File: src/rtl/reg_file_pkg.sv
// ----------------------------------------------------------------------------
// reg_file_pkg
// Shared definitions for the register file of the 16-bit pipelined CPU:
// bus widths, the register address map and the reset value of SP.
// ----------------------------------------------------------------------------
package reg_file_pkg;

    // Widths of the shared register-address bus and the data bus.
    localparam int REG_ADDR_BUS = 4;
    localparam int DATA_BUS     = 16;

    // Number of implemented registers (R0-R7, SP, IH, RA, T).
    localparam int NUM_REGS = 12;

    // Register address map. Addresses 12-14 are reserved.
    localparam logic [REG_ADDR_BUS-1:0] REG_R0 = 4'd0;
    localparam logic [REG_ADDR_BUS-1:0] REG_R1 = 4'd1;
    localparam logic [REG_ADDR_BUS-1:0] REG_R2 = 4'd2;
    localparam logic [REG_ADDR_BUS-1:0] REG_R3 = 4'd3;
    localparam logic [REG_ADDR_BUS-1:0] REG_R4 = 4'd4;
    localparam logic [REG_ADDR_BUS-1:0] REG_R5 = 4'd5;
    localparam logic [REG_ADDR_BUS-1:0] REG_R6 = 4'd6;
    localparam logic [REG_ADDR_BUS-1:0] REG_R7 = 4'd7;
    localparam logic [REG_ADDR_BUS-1:0] REG_SP = 4'd8;
    localparam logic [REG_ADDR_BUS-1:0] REG_IH = 4'd9;
    localparam logic [REG_ADDR_BUS-1:0] REG_RA = 4'd10;
    localparam logic [REG_ADDR_BUS-1:0] REG_T  = 4'd11;

    // "No register" marker driven by the writeback-address mux.
    localparam logic [REG_ADDR_BUS-1:0] EMPTY_ADDR = 4'hF;

    // Reset value of the stack pointer.
    localparam logic [DATA_BUS-1:0] SP_INIT = 16'hBF10;

endpackage : reg_file_pkg

File: src/rtl/reg_bypass.sv
// ----------------------------------------------------------------------------
// reg_bypass
// One read port of the register file. Selects between the stored register
// value and the in-flight writeback data, and forces reserved / EMPTY
// addresses to read as zero. Purely combinational.
//
// Ports:
//   rst         in   synchronous reset of the register file (suppresses bypass)
//   wb_en       in   writeback enable
//   wb_addr     in   writeback destination address
//   wb_data     in   writeback value
//   rd_addr     in   read address of this port
//   stored_data in   value currently held in the register at rd_addr
//   rd_data     out  value presented to the ID stage
// ----------------------------------------------------------------------------
module reg_bypass
    import reg_file_pkg::*;
#(
    parameter int DATA_W    = DATA_BUS,
    parameter int ADDR_W    = REG_ADDR_BUS,
    parameter bit BYPASS_EN = 1'b1
) (
    input  logic              rst,
    input  logic              wb_en,
    input  logic [ADDR_W-1:0] wb_addr,
    input  logic [DATA_W-1:0] wb_data,
    input  logic [ADDR_W-1:0] rd_addr,
    input  logic [DATA_W-1:0] stored_data,
    output logic [DATA_W-1:0] rd_data
);

    logic rd_valid;
    logic wb_valid;
    logic hit;

    assign rd_valid = (rd_addr < ADDR_W'(NUM_REGS));
    assign wb_valid = (wb_addr < ADDR_W'(NUM_REGS));

    // A write that reset will discard must not be forwarded either, so the
    // ID stage sees exactly what the storage will hold.
    assign hit = BYPASS_EN && !rst && wb_en && wb_valid && (rd_addr == wb_addr);

    // NOTE: every output of a combinational block gets a default first, so
    // no path through the block leaves it unassigned and infers a latch.
    always_comb begin
        rd_data = '0;
        if (hit) begin
            rd_data = wb_data;
        end else if (rd_valid) begin
            rd_data = stored_data;
        end
    end

endmodule : reg_bypass

File: src/rtl/reg_file.sv
// ----------------------------------------------------------------------------
// reg_file
// Register file of the 16-bit pipelined CPU: R0-R7 plus SP, IH, RA and T.
// Writes commit on the rising edge; two combinational read ports forward a
// same-cycle write so the ID stage never sees stale data.
//
// Ports:
//   clk      in   system clock
//   rst      in   synchronous, active-high reset
//   wb_en    in   writeback enable (MEM/WB)
//   wb_addr  in   writeback destination (writeback-address mux)
//   wb_data  in   writeback value (MEM/WB)
//   ra_addr  in   read port A address
//   rb_addr  in   read port B address
//   ra_data  out  read port A value (combinational)
//   rb_data  out  read port B value (combinational)
//   sp_out   out  stored SP
//   ih_out   out  stored IH (interrupt mask)
//   t_out    out  stored T (branch-on-T)
// ----------------------------------------------------------------------------
module reg_file
    import reg_file_pkg::*;
#(
    parameter int                 DATA_W    = DATA_BUS,
    parameter int                 ADDR_W    = REG_ADDR_BUS,
    parameter logic [DATA_W-1:0]  SP_INIT   = reg_file_pkg::SP_INIT,
    parameter bit                 BYPASS_EN = 1'b1
) (
    input  logic              clk,
    input  logic              rst,
    input  logic              wb_en,
    input  logic [ADDR_W-1:0] wb_addr,
    input  logic [DATA_W-1:0] wb_data,
    input  logic [ADDR_W-1:0] ra_addr,
    input  logic [ADDR_W-1:0] rb_addr,
    output logic [DATA_W-1:0] ra_data,
    output logic [DATA_W-1:0] rb_data,
    output logic [DATA_W-1:0] sp_out,
    output logic [DATA_W-1:0] ih_out,
    output logic [DATA_W-1:0] t_out
);

    logic [DATA_W-1:0] regs [NUM_REGS];
    logic [DATA_W-1:0] ra_stored;
    logic [DATA_W-1:0] rb_stored;

    // NOTE: the storage array is reset register by register because the
    // architectural state (SP in particular) must be defined after reset;
    // state is updated with non-blocking assignments so every register
    // samples its inputs from the same pre-edge values.
    always_ff @(posedge clk) begin
        if (rst) begin
            for (int i = 0; i < NUM_REGS; i++) begin
                regs[i] <= '0;
            end
            regs[REG_SP] <= SP_INIT;
        end else if (wb_en && (wb_addr < ADDR_W'(NUM_REGS))) begin
            regs[wb_addr] <= wb_data;
        end
    end

    // Stored value lookup; addresses past the last register have no storage
    // and are zeroed here as well as in the bypass stage.
    always_comb begin
        ra_stored = '0;
        rb_stored = '0;
        if (ra_addr < ADDR_W'(NUM_REGS)) begin
            ra_stored = regs[ra_addr];
        end
        if (rb_addr < ADDR_W'(NUM_REGS)) begin
            rb_stored = regs[rb_addr];
        end
    end

    reg_bypass #(
        .DATA_W    (DATA_W),
        .ADDR_W    (ADDR_W),
        .BYPASS_EN (BYPASS_EN)
    ) u_bypass_a (
        .rst         (rst),
        .wb_en       (wb_en),
        .wb_addr     (wb_addr),
        .wb_data     (wb_data),
        .rd_addr     (ra_addr),
        .stored_data (ra_stored),
        .rd_data     (ra_data)
    );

    reg_bypass #(
        .DATA_W    (DATA_W),
        .ADDR_W    (ADDR_W),
        .BYPASS_EN (BYPASS_EN)
    ) u_bypass_b (
        .rst         (rst),
        .wb_en       (wb_en),
        .wb_addr     (wb_addr),
        .wb_data     (wb_data),
        .rd_addr     (rb_addr),
        .stored_data (rb_stored),
        .rd_data     (rb_data)
    );

    // Special registers feed control logic directly from storage; they are
    // deliberately not forwarded.
    assign sp_out = regs[REG_SP];
    assign ih_out = regs[REG_IH];
    assign t_out  = regs[REG_T];

endmodule : reg_file

File: config.mk
export PLATFORM = ihp-sg13g2
export DESIGN_NAME = reg_file
export DESIGN_NICKNAME = d
export VERILOG_FILES = /design/src/rtl/reg_file_pkg.sv /design/src/rtl/reg_bypass.sv /design/src/rtl/reg_file.sv
export SDC_FILE = /design/constraint.sdc
export NUM_CORES = 1
export LEC_CHECK = 0
export BUFFER_PORTS_ARGS = -buffer_cell sg13g2_buf_4
export CAP_MARGIN = 20
export CORE_MARGIN = 17
export CORE_UTILIZATION = 53
export DETAILED_ROUTE_END_ITERATION = 10
export PLACE_DENSITY_LB_ADDON = 0.1
export SLEW_MARGIN = 10
export SYNTH_ARGS = -nofsm -noshare
export SYNTH_HDL_FRONTEND = slang
export SYNTH_SLANG_ARGS = --single-unit
File: constraint.sdc
create_clock -name clk -period 1.2 [get_ports clk]
set_input_delay 0.18 -clock clk [delete_from_list [all_inputs] [get_ports clk]]
set_output_delay 0.18 -clock clk [all_outputs]
set_load 0.01 [all_outputs]
==> metrics.md, run 1 <==
| Metric | Value |
|---|---|
| Mean Syn Cell Area | `around 20 µm²` |
| Max cap viols | `0` |
| Setup violators final | `32` |
| Commonest non-fill, non-tap cell in the layout | `tiehi` |
| Num CTS Buffers | `49` |
| Reg clk slew, reported paths | `0.03 ns` |
| Status | `finished with violations` |
| Max-fanout violation count | `1` |
| Largest register FFs | `between 150 and 200` |
| Vias post-DR | `~9,900` |
| Synthesis-stage register bit count | `192` |
| DIE AREA | `57,200 µm²` |
| Sequential area share after synthesis | `42.1%` |
| CP Depth | `5` |
| Chip width | `239 µm` |
| Final Power | `~16 mW` |
| Critical Path RT | `1.02 ns` |
| CTS root buffer | `buf_8` |
| Post-Syn Area | `22,300 µm²` |
| Share of cells above drive strength 1 | `between 30% and 40%` |
| Cell variety after synth | `25` |
| Worst endpoint data arrival time | `1.30 ns` |
| Predominant post-synthesis flop cell | `dfrbpq_1` |
| Area grow syn2layout | `30.7%` |
| Commonest cells after routing, fill and taps aside | `tiehi, nand2b_1, o21ai_1` |
| Largest net degree at the start of global routing | `17` |
| Critical path class | `reg2out` |
| CP endpoint | `ra_data[14]` |
| R2R Path Start | `regs[9][6]` |
| Final Hold Vio Count | `0` |
| Fin util | `71.1%` |
| CTS tree | `built` |
| Crit start category | `flop` |
| Setup crit start | `regs[10][14]` |
| Drt via density | `6.03` |
| Unrepaired setup endpoints after global routing | `true` |
| IO Count | `approximately 110` |
| Drt wl/cell | `31.8 µm` |
| Largest family of logic cells by synthesized area | `multiplexers` |
| Vias in the first global route | `between 10,000 and 15,000` |
| Tmin final | `between 1 and 1.5 ns` |
| Detailed Route WL | `52,000 µm` |
| Leakage power | `983 nW` |
| Initial antenna violation count | `0` |
| Worst Tran Pin Value | `0.226 ns` |
| Max Clk Rate | `0.675 GHz` |
| Most flop-heavy register | `regs` |
| Final ANT Viol Nets | `0` |
| Mux contribution to synthesized area | `24.2%` |
| Critical path's top delay family | `multiplexers` |
| Initial core utilization | `54.4%` |
| Die Y | `around 240 µm` |
| Crit. End Element | `output port` |
| First-pass GRT wire length | `77,200 µm` |
| GP Congestion | `0.530` |
| R2R Setup Slk | `slightly below 0.5 ns` |
| I/O Buffers | `110` |
| Fin crit share | `123%` |
| DRT Pass-1 Iters | `5` |
| VDD IR max | `13,400 µV` |
| Placed cell areas | `27,000 µm²` |
| Max Clock Skew | `0 ns` |
| Rows | `53` |
| Max Root-Sink Buffers | `3` |
| Crit path cell chain | `mux4_1 > mux2_1 > a21o_1 > mux2_1 > buf_4` |
| R2r worst-path depth | `3` |
| Simple-Gate Fraction of Synth Area | `between 15 and 20%` |
| Antenna diodes | `0` |
| Iter 0 DRT Violations | `639` |
| Top Registers | `regs (192)` |
| Synthesized instance count | `about 1,100` |
| CP dominant cell by count | `mux2_1` |
| Worst slew margin | `about nine tenths` |
| Crit path max fanout | `3` |
| Worst path slowest cell | `mux4_1` |
| Insertion delay to the later sink of the worst-skew pair | `approximately 0.37 ns` |
| Compound-gate portion of the synthesized area | `~8.4%` |
| Post-DP HPWL | `around 40,000 µm` |
| Buf+Inv Stages, Crit Path | `1` |
| Tapcells | `0` |
| Hold WC Path Type | `in2reg` |
| GR Util All Layers | `11.9%` |
| XOR/XNOR share of the synthesized area | `0.390%` |
| Delay of the slowest critical-path stage | `approximately 0.2 ns` |
| Setup WS post-layout | `-0.282 ns` |
| # nets final | `between 1,500 and 2,000` |
| H-tree levels | `5` |
| Setup TNS | `-7.43 ns` |
| FF-to-FF End | `regs[9][6]` |
| Setup WS pre-CTS | `-0.200 ns` |
| CORE AREA | `41,100 µm²` |
| Final Slew Violations | `0` |
| Design area | `29,200 µm²` |
| Failing checks | `fanout limit, setup timing` |
| Yosys warnings | `3` |
| Sink Count | `192` |
| DRC | `0` |
| Power per cell area | `559 nW/µm²` |
| Grt total ovfl | `0` |
-- layout make-up --
cell class / count / area, µm²
Clock buffer: 49 / 1500
Fill cell: 1845 / 11900
Inverter: 13 / 70.8
Multi-Input combinational cell: 795 / 11300
Sequential cell: 192 / 9570
Tie cell: 192 / 1390
Timing Repair Buffer: 393 / 5370
-- through the flow --
step	hold slack (ns)	instances
floorplan	0.287	1325
global placement	0.299	1531
detailed placement	0.303	1531
CTS	0.000502	1625
global route	0.000209	1634
finish	0.0244	1634
-- timing repair --
action / CTS / global route
setup endpoints to repair: 32 / 32
pin swaps: 14 / 1
hold buffers: 13 / 0
endpoints found under the hold margin: 25 / 0
gates cloned: 0 / 0
setup buffers: 32 / 9
gates resized for setup: 87 / 12
-- synthesized netlist by cell type, types with 8 or more instances --
cell type / count / area [µm²]
mux2_1: 96 / 1740
mux4_1: 96 / 3660
nor2b_1: 34 / 308
nor3_1: 14 / 127
buf_1: 60 / 435
nor4_2: 8 / 174
nand2b_1: 157 / 1420
a21o_1: 32 / 406
nand2_1: 41 / 298
inv_1: 13 / 70.8
and2_1: 32 / 290
dfrbpq_1: 192 / 9410
a21oi_1: 8 / 72.6
buf_2: 31 / 281
o21ai_1: 154 / 1400
buf_8: 24 / 566
nand2_2: 112 / 1220
buf_4: 17 / 247
-- routing by layer --
| metal | track usage (%) | up-vias | routed length (µm) | share of wire (%) |
|---|---|---|---|---|
| Metal1 | - | 5012 | - | - |
| Metal2 | 31.6 | 4529 | 28400 | 55 |
| Metal3 | 17.3 | 313 | 21000 | 40 |
| Metal4 | 0.395 | 4 | 2440 | 4.7 |
| Metal5 | 0 | - | 29 | 0.056 |
-- worst min path at each step --
stage                            from           to  slack, ns  cells after the start
after global routing      wb_data[10]  regs[1][10]     0.0002                      3
after global placement     regs[5][7]   regs[5][7]       0.30                      2
final                     wb_data[11]  regs[6][11]       0.02                      3
after floorplan           regs[5][10]  regs[5][10]       0.29                      2
after CTS                 wb_data[10]  regs[1][10]     0.0005                      3
after detailed placement  regs[5][12]  regs[5][12]       0.30                      2
-- power breakdown --
part	internal, mW	total (mW)	switching [mW]
Combinational	0.866	1.50	0.633
Clock	3.96	6.01	2.05
Sequential	8.75	8.80	0.0477
-- worst min-delay path, delay by kind of cell --
family / cells / cell delay [ns]
AND/OR/NAND/NOR: 1 / 0.04
AO/OA/AOI/OAI: 1 / 0.03
buffers and inverters: 1 / 0.10
-- cell families (layout without fill, tap and decap cells) --
group / Yosys count / after routing
AOI/OAI and AO/OA: 194 / 194
xor gates and xnor gates: 6 / 6
and+or+nand+nor: 403 / 403
buffers and inverters: 146 / 455
muxes: 192 / 192
DFF: 192 / 192
other: 1 / 192
(Power assumes the default switching activity.)
==> run 2: changes to the inputs <==
--- a/config.mk
+++ b/config.mk
@@ -8,7 +8,7 @@
 export BUFFER_PORTS_ARGS = -buffer_cell sg13g2_buf_4
 export CAP_MARGIN = 20
 export CORE_MARGIN = 17
-export CORE_UTILIZATION = 53
+export CORE_UTILIZATION = 59
 export DETAILED_ROUTE_END_ITERATION = 10
 export PLACE_DENSITY_LB_ADDON = 0.1
 export SLEW_MARGIN = 10
==> constraint.sdc (replaced) <==
create_clock -name clk -period 1.6 [get_ports clk]
set_input_delay 0.24 -clock clk [delete_from_list [all_inputs] [get_ports clk]]
set_output_delay 0.24 -clock clk [all_outputs]
set_load 0.01 [all_outputs]
==> metrics.md, run 2 (synthesis results as in run 1) <==
| Metric | Value |
|---|---|
| DIE AREA | `52,200 µm² (was 57,200 µm²)` |
| Area grow syn2layout | `22.4% (was 30.7%)` |
| Fin crit share | `between 90 and 100%` |
| FF+latch area | `9470 µm² (was 9570 µm²)` |
| I/O Buffers | `110 (unchanged)` |
| GP Congestion | `0.537 (was 0.530)` |
| Crit path cell chain | `mux4_1 > mux2_1 > a21o_1 > mux2_1 > buf_4 (unchanged)` |
| DRT Pass-1 Iters | `5 (unchanged)` |
| Largest register FFs | `192 (unchanged)` |
| Leakage power | `792 nW (was 983 nW)` |
| Worst endpoint data arrival time | `1.30 ns (about the same)` |
| Power per cell area | `443 nW/µm² (was 559 nW/µm²)` |
| # nets final | `1,565 (was 1,667)` |
| Worst Tran Pin Value | `0.304 ns (was 0.226 ns)` |
| Final Slew Violations | `0 (unchanged)` |
| FF-to-FF End | `regs[9][15] (was regs[9][6])` |
| IO Count | `111 (unchanged)` |
| Worst path slowest cell | `dfrbpq_1 (was mux4_1)` |
| Hold buffer count at CTS | `0 (was 13)` |
| Initial antenna violation count | `0 (unchanged)` |
| Setup WS post-layout | `0.0612 ns (was -0.282 ns)` |
| Delay of the slowest critical-path stage | `0.23 ns (was 0.20 ns)` |
| Max cap viols | `0 (unchanged)` |
| Num CTS Buffers | `49 (unchanged)` |
| Multi-input logic area | `11,300 µm² (about the same)` |
| Setup violators final | `0 (was 32)` |
| DRC | `0 (unchanged)` |
| Detailed Route WL | `49,100 µm (was 52,000 µm)` |
| Share of cells above drive strength 1 | `25.5% (was 30.5%)` |
| Hold path endpoint | `regs[6][6] (was regs[6][11])` |
| Vias post-DR | `9,399 (was 9,858)` |
| Critical path class | `reg2out (unchanged)` |
| Final Hold Vio Count | `0 (unchanged)` |
| First-pass GRT wire length | `74,200 µm (was 77,200 µm)` |
| Critical path's top delay family | `multiplexers (unchanged)` |
| Max-fanout violation count | `1 (unchanged)` |
| Hold path cells | `3 (unchanged)` |
| Hold WC Path Type | `in2reg (unchanged)` |
| Post-DP HPWL | `38,100 µm (was 39,900 µm)` |
| Worst slew margin | `87.9% (was 91.0%)` |
| Status | `finished with violations (unchanged)` |
| Max Root-Sink Buffers | `3 (unchanged)` |
| Crit start category | `flop (unchanged)` |
| Setup WS pre-CTS | `0.0252 ns (was -0.200 ns)` |
| GR Util All Layers | `12.6% (was 11.9%)` |
| R2r worst-path depth | `2 (was 3)` |
| CTS root buffer | `buf_8 (unchanged)` |
| Grt total ovfl | `0 (unchanged)` |
| Chip width | `229 µm (was 239 µm)` |
| Crit. End Element | `output port (unchanged)` |
| Insertion delay to the later sink of the worst-skew pair | `0.37 ns (about the same)` |
| Buf+Inv Stages, Crit Path | `1 (unchanged)` |
| Iter 0 DRT Violations | `542 (was 639)` |
| Reg clk slew, reported paths | `0.03 ns (about the same)` |
| Hold_sp | `wb_data[6] (was wb_data[11])` |
| Vias in the first global route | `9,738 (was 10,100)` |
| Fin util | `74.5% (was 71.1%)` |
| Final ANT Viol Nets | `0 (unchanged)` |
| Failing checks | `fanout limit (was fanout limit, setup timing)` |
| Final Power | `12.1 mW (was 16.3 mW)` |
| Sink Count | `192 (unchanged)` |
| Crit path max fanout | `4 (was 3)` |
| Initial core utilization | `60.9% (was 54.4%)` |
| Critical Path RT | `1.36 ns (was 1.02 ns)` |
| Rows | `50 (was 53)` |
| Commonest non-fill, non-tap cell in the layout | `tiehi (unchanged)` |
| Tmin final | `around 1.5 ns` |
| H-tree levels | `5 (unchanged)` |
| Drt via density | `6.14 (was 6.03)` |
| CTS tree | `built (unchanged)` |
| Max Clock Skew | `0 ns (unchanged)` |
| Antenna diodes | `0 (unchanged)` |
| R2R Setup Slk | `1.01 ns (was 0.49 ns)` |
| R2R Path Start | `regs[9][15] (was regs[9][6])` |
| Largest net degree at the start of global routing | `17 (unchanged)` |
| Die Y | `229 µm (was 239 µm)` |
| CORE AREA | `36,700 µm² (was 41,100 µm²)` |
| VDD IR max | `16,900 µV (was 13,400 µV)` |
| Post-Place Cells | `1,480 (was 1,531)` |
| Commonest cells after routing, fill and taps aside | `tiehi, dfrbpq_1, nand2b_1 (was tiehi, nand2b_1, o21ai_1)` |
| Fillcell total | `1,534 (was 1,845)` |
| CP dominant cell by count | `mux2_1 (unchanged)` |
| Unrepaired setup endpoints after global routing | `true (unchanged)` |
| Most flop-heavy register | `regs (unchanged)` |
| Drt wl/cell | `32.0 µm (was 31.8 µm)` |
| Top Registers | `regs (192) (unchanged)` |
| Post-Layout Cell Count | `1,532 (was 1,634)` |
| Tapcells | `0 (unchanged)` |
| Max Clk Rate | `0.650 GHz` |
## run 2: cell count changes in the layout (fill, tap and decap cells not counted)
cell,before,now
dfrbpq_1,100,159
dfrbpq_2,92,33
buf_1,150,105
buf_8,90,60
dlygate4sd3_1,13,0
buf_16,29,18
buf_2,35,28
buf_4,125,129
mux2_1,92,96
mux2_2,4,0
## run 2: cell type report
cell class	instances	area share [%]
flip-flops and latches	192	34.7
multi-input cells	795	41.2
inverters	13	0.259
tie cells	192	5.10
repair buffers	291	13.2
clock buffers	49	5.51
## run 2: how the worst max path moves through the flow
stage | startpoint | endpoint | slack (ns) | cells past startpoint
floorplan | ra_addr[1] | ra_data[10] | 0.21 | 7
global placement | rst | regs[6][15] | 0.07 | 9
detailed placement | rst | regs[6][15] | 0.03 | 9
CTS | regs[9][2] | ra_data[2] | 0.006 | 5
global route | regs[11][14] | rb_data[14] | -0.003 | 5
finish | regs[8][0] | ra_data[0] | 0.06 | 5
## run 2: what timing repair did
action                                  in CTS  in global routing
gates cloned                                 0                  0
pin swaps                                    0                  0
endpoints found under the setup margin       4                 22
setup buffers                                0                  3
gates resized for setup                      2                 31
## run 2: report_power, final
group | switching (mW) | internal [mW]
clock | 1.55 | 2.97
sequential | 0.0383 | 6.55
combinational | 0.444 | 0.554
## run 2: metal layers
layer   up-vias  global-route usage [%]  wire length [µm]
Metal1     4805                       -                 -
Metal4        2                   0.820              2340
Metal3      261                    17.8             19500
Metal2     4331                    33.4             27200
Metal5        -                       0                23
## run 2: tightest hold or removal path: stages
cell and delay, ns:
buf_4 0.08, nand2_2 0.03, o21ai_1 0.03
## run 2: through the flow
step / hold WS (ns) / area (µm²) / setup TNS (ns)
finish: 0.0531 / 27300 / 0
global route: 0.0310 / 27300 / -0.00262
CTS: 0.0308 / 27200 / 0
detailed placement: 0.304 / 25700 / 0
global placement: 0.298 / 25700 / 0
floorplan: 0.287 / 23700 / 0
==> run 3: changes to the inputs <==
--- a/config.mk
+++ b/config.mk
@@ -14,4 +14,5 @@
 export SLEW_MARGIN = 10
 export SYNTH_ARGS = -nofsm -noshare
 export SYNTH_HDL_FRONTEND = slang
+export SYNTH_HIERARCHICAL = 1
 export SYNTH_SLANG_ARGS = --single-unit
==> metrics.md, run 3 <==
| Metric | Value |
|---|---|
| Critical Path RT | `1.36 ns (about the same)` |
| Reg clk slew, reported paths | `0.03 ns (about the same)` |
| Largest net degree at the start of global routing | `17 (unchanged)` |
| Vias post-DR | `10,700 (was 9,399)` |
| GR Util All Layers | `13.9% (was 12.6%)` |
| Max Clk Rate | `0.603 GHz (was 0.650 GHz)` |
| Tapcells | `0 (unchanged)` |
| Sequential area share after synthesis | `41.1% (was 42.1%)` |
| Post-Syn Area | `22,900 µm² (was 22,300 µm²)` |
| Worst endpoint data arrival time | `1.42 ns (was 1.30 ns)` |
| Critical path class | `reg2out (unchanged)` |
| NetSw | `2.19 mW (was 2.03 mW)` |
| Commonest non-fill, non-tap cell in the layout | `tiehi (unchanged)` |
| Leakage power | `777 nW (was 792 nW)` |
| FF+latch area | `9540 µm² (was 9470 µm²)` |
| Tmin final | `1.66 ns (was 1.54 ns)` |
| CORE AREA | `37,800 µm² (was 36,700 µm²)` |
| H-tree levels | `5 (unchanged)` |
| Hold WC Path Type | `in2reg (unchanged)` |
| Hold buffer count at CTS | `0 (unchanged)` |
| Drt wl/cell | `32.6 µm (was 32.0 µm)` |
| Synthesized instance count | `1,242 (was 1,134)` |
| Yosys warnings | `7 (was 3)` |
| Setup violators final | `13 (was 0)` |
| Crit path max fanout | `3 (was 4)` |
| Predominant post-synthesis flop cell | `dfrbpq_1 (unchanged)` |
| Crit. End Element | `output port (unchanged)` |
| Final Slew Violations | `0 (unchanged)` |
| Comb pwr share | `10.1% (was 8.2%)` |
| Antenna diodes | `0 (unchanged)` |
| Synth top cells by count | `dfrbpq_1, nand2b_1, o21ai_1 (unchanged)` |
| Final Hold Vio Count | `0 (unchanged)` |
| Die Y | `231 µm (was 229 µm)` |
| Drt via density | `6.19 (was 6.14)` |
| Switching share of power | `17.7% (was 16.8%)` |
| Cell variety after synth | `31 (was 25)` |
| Setup WS post-layout | `-0.0571 ns (was 0.0612 ns)` |
| Top-count cell post-synth | `dfrbpq_1 (unchanged)` |
| Synthesis-stage register bit count | `192 (unchanged)` |
| Largest area contributor in the netlist | `dfrbpq_1 (unchanged)` |
| Chip width | `231 µm (was 229 µm)` |
| Max cap viols | `0 (unchanged)` |
| Multi-input logic area | `12,300 µm² (was 11,300 µm²)` |
| Max-fanout violation count | `1 (unchanged)` |
| Vias in the first global route | `11,100 (was 9,738)` |
| Fin crit share | `104% (was 96.2%)` |
| Ranking of synthesized cells by area | `dfrbpq_1, mux4_1, mux2_1 (unchanged)` |
| Initial core utilization | `60.5% (was 60.9%)` |
| GP Congestion | `0.559 (was 0.537)` |
| Sink Count | `192 (unchanged)` |
| P_int | `10.2 mW (was 10.1 mW)` |
| DRT Pass-1 Iters | `5 (unchanged)` |
| Fillcell total | `1,520 (was 1,534)` |
| Detailed Route WL | `56,400 µm (was 49,100 µm)` |
| Mean Syn Cell Area | `18.4 µm² (was 19.7 µm²)` |
| Failing checks | `fanout limit, setup timing (was fanout limit)` |
| Flop pwr share | `53.4% (was 54.4%)` |
| Worst slew margin | `81.9% (was 87.9%)` |
| First-pass GRT wire length | `84,900 µm (was 74,200 µm)` |
| Final ANT Viol Nets | `0 (unchanged)` |
| Share of cells above drive strength 1 | `29.2% (was 25.5%)` |
| Unrepaired setup endpoints after global routing | `true (unchanged)` |
| Num CTS Buffers | `49 (unchanged)` |
| Yosys top cell area share | `41.1% (was 42.1%)` |
| CTS root buffer | `buf_8 (unchanged)` |
| Grt total ovfl | `0 (unchanged)` |
| VDD IR max | `14,000 µV (was 16,900 µV)` |
| Most flop-heavy register | `regs (unchanged)` |
| # nets final | `1,762 (was 1,565)` |
| DIE AREA | `53,400 µm² (was 52,200 µm²)` |
| Worst Tran Pin Value | `0.453 ns (was 0.304 ns)` |
| IO Count | `111 (unchanged)` |
| Commonest cells after routing, fill and taps aside | `tiehi, buf_1, nand2b_1 (was tiehi, dfrbpq_1, nand2b_1)` |
| Rows | `51 (was 50)` |
| CTS tree | `built (unchanged)` |
| Area grow syn2layout | `27.3% (was 22.4%)` |
| Min Hold Slack | `0.0473 ns (was 0.0531 ns)` |
| Post-DP HPWL | `43,500 µm (was 38,100 µm)` |
| Clock power frac | `36.6% (was 37.3%)` |
| Crit start category | `flop (unchanged)` |
| DRC | `0 (unchanged)` |
| Top Registers | `regs (192) (unchanged)` |
| I/O Buffers | `110 (unchanged)` |
| Setup TNS | `-0.262 ns (was 0 ns)` |
| Initial antenna violation count | `0 (unchanged)` |
| Iter 0 DRT Violations | `750 (was 542)` |
| Setup WS pre-CTS | `-0.223 ns (was 0.0252 ns)` |
| Max Root-Sink Buffers | `3 (unchanged)` |
| Power per cell area | `424 nW/µm² (was 443 nW/µm²)` |
| Status | `finished with violations (unchanged)` |
| Largest register FFs | `192 (unchanged)` |
| Insertion delay to the later sink of the worst-skew pair | `0.37 ns (about the same)` |
| Max Clock Skew | `0 ns (unchanged)` |
run 3: logic make-up after synthesis:
logic type | synth area share [%]
buffers and inverters | 7.39
flip-flops | 41.1
other | 0.0317
XOR/XNOR | 0.380
AND/OR/NAND/NOR | 21.3
AO/OA/AOI/OAI | 7.70
multiplexers | 22.2
run 3: power by group through the flow:
stage | clock network [mW] | logic [mW] | registers [mW]
after CTS | 4.53 | 1.21 | 6.59
after global placement | 0 | 1.14 | 6.64
after floorplan | 0 | 0.734 | 6.63
after detailed placement | 0 | 1.15 | 6.64
final | 4.52 | 1.24 | 6.60
after global routing | 4.75 | 1.32 | 6.60
run 3: repair_timing:
action,4_1_cts,5_1_grt
pin swaps,37,17
setup endpoints to repair,32,32
resized for setup,142,16
hold endpoints to repair,0,0
setup buffers,30,4
run 3: stage by stage:
stage               instances  total power [mW]  area, µm²  util [%]
floorplan                1433              7.36      24300         -
global placement         1654              7.78      26700      70.6
detailed placement       1655              7.79      26700      70.6
CTS                      1725              12.3      29000      76.7
global route             1729              12.7      29100      77.0
finish                   1729              12.4      29100      77.0
run 3: metal layers:
metal / vias up / wire, µm / GRT usage (%)
Metal1: 5285 / - / -
Metal4: 4 / 2930 / 0.851
Metal5: - / 4 / 0
Metal3: 435 / 25400 / 22.4
Metal2: 4985 / 28100 / 33.6
run 3: area by class of cell:
cell class	instances	share of cell area [%]
multi-input combinational	916	42.1
inverter	12	0.224
clock buffer	49	5.16
sequential	192	32.7
timing repair buffer	368	15.0
tie	192	4.78
run 3: worst paths after layout:
path	endpoint	slack, ns	cells after the start	startpoint
max	rb_data[7]	-0.06	7	regs[8][7]
min	regs[7][11]	0.05	3	wb_data[11]
max reg2reg	regs[11][11]	0.96	4	regs[11][11]
min reg2reg	regs[0][12]	0.31	2	regs[0][12]
run 3: worst max-delay path, stage by stage, from the launching register on:
cell and delay, ns:
dfrbpq_2 0.19, mux4_1 0.18, nor2_2 0.05, nor4_2 0.21, a21o_1 0.14, and2_1 0.09, mux2_2 0.11, buf_8 0.07
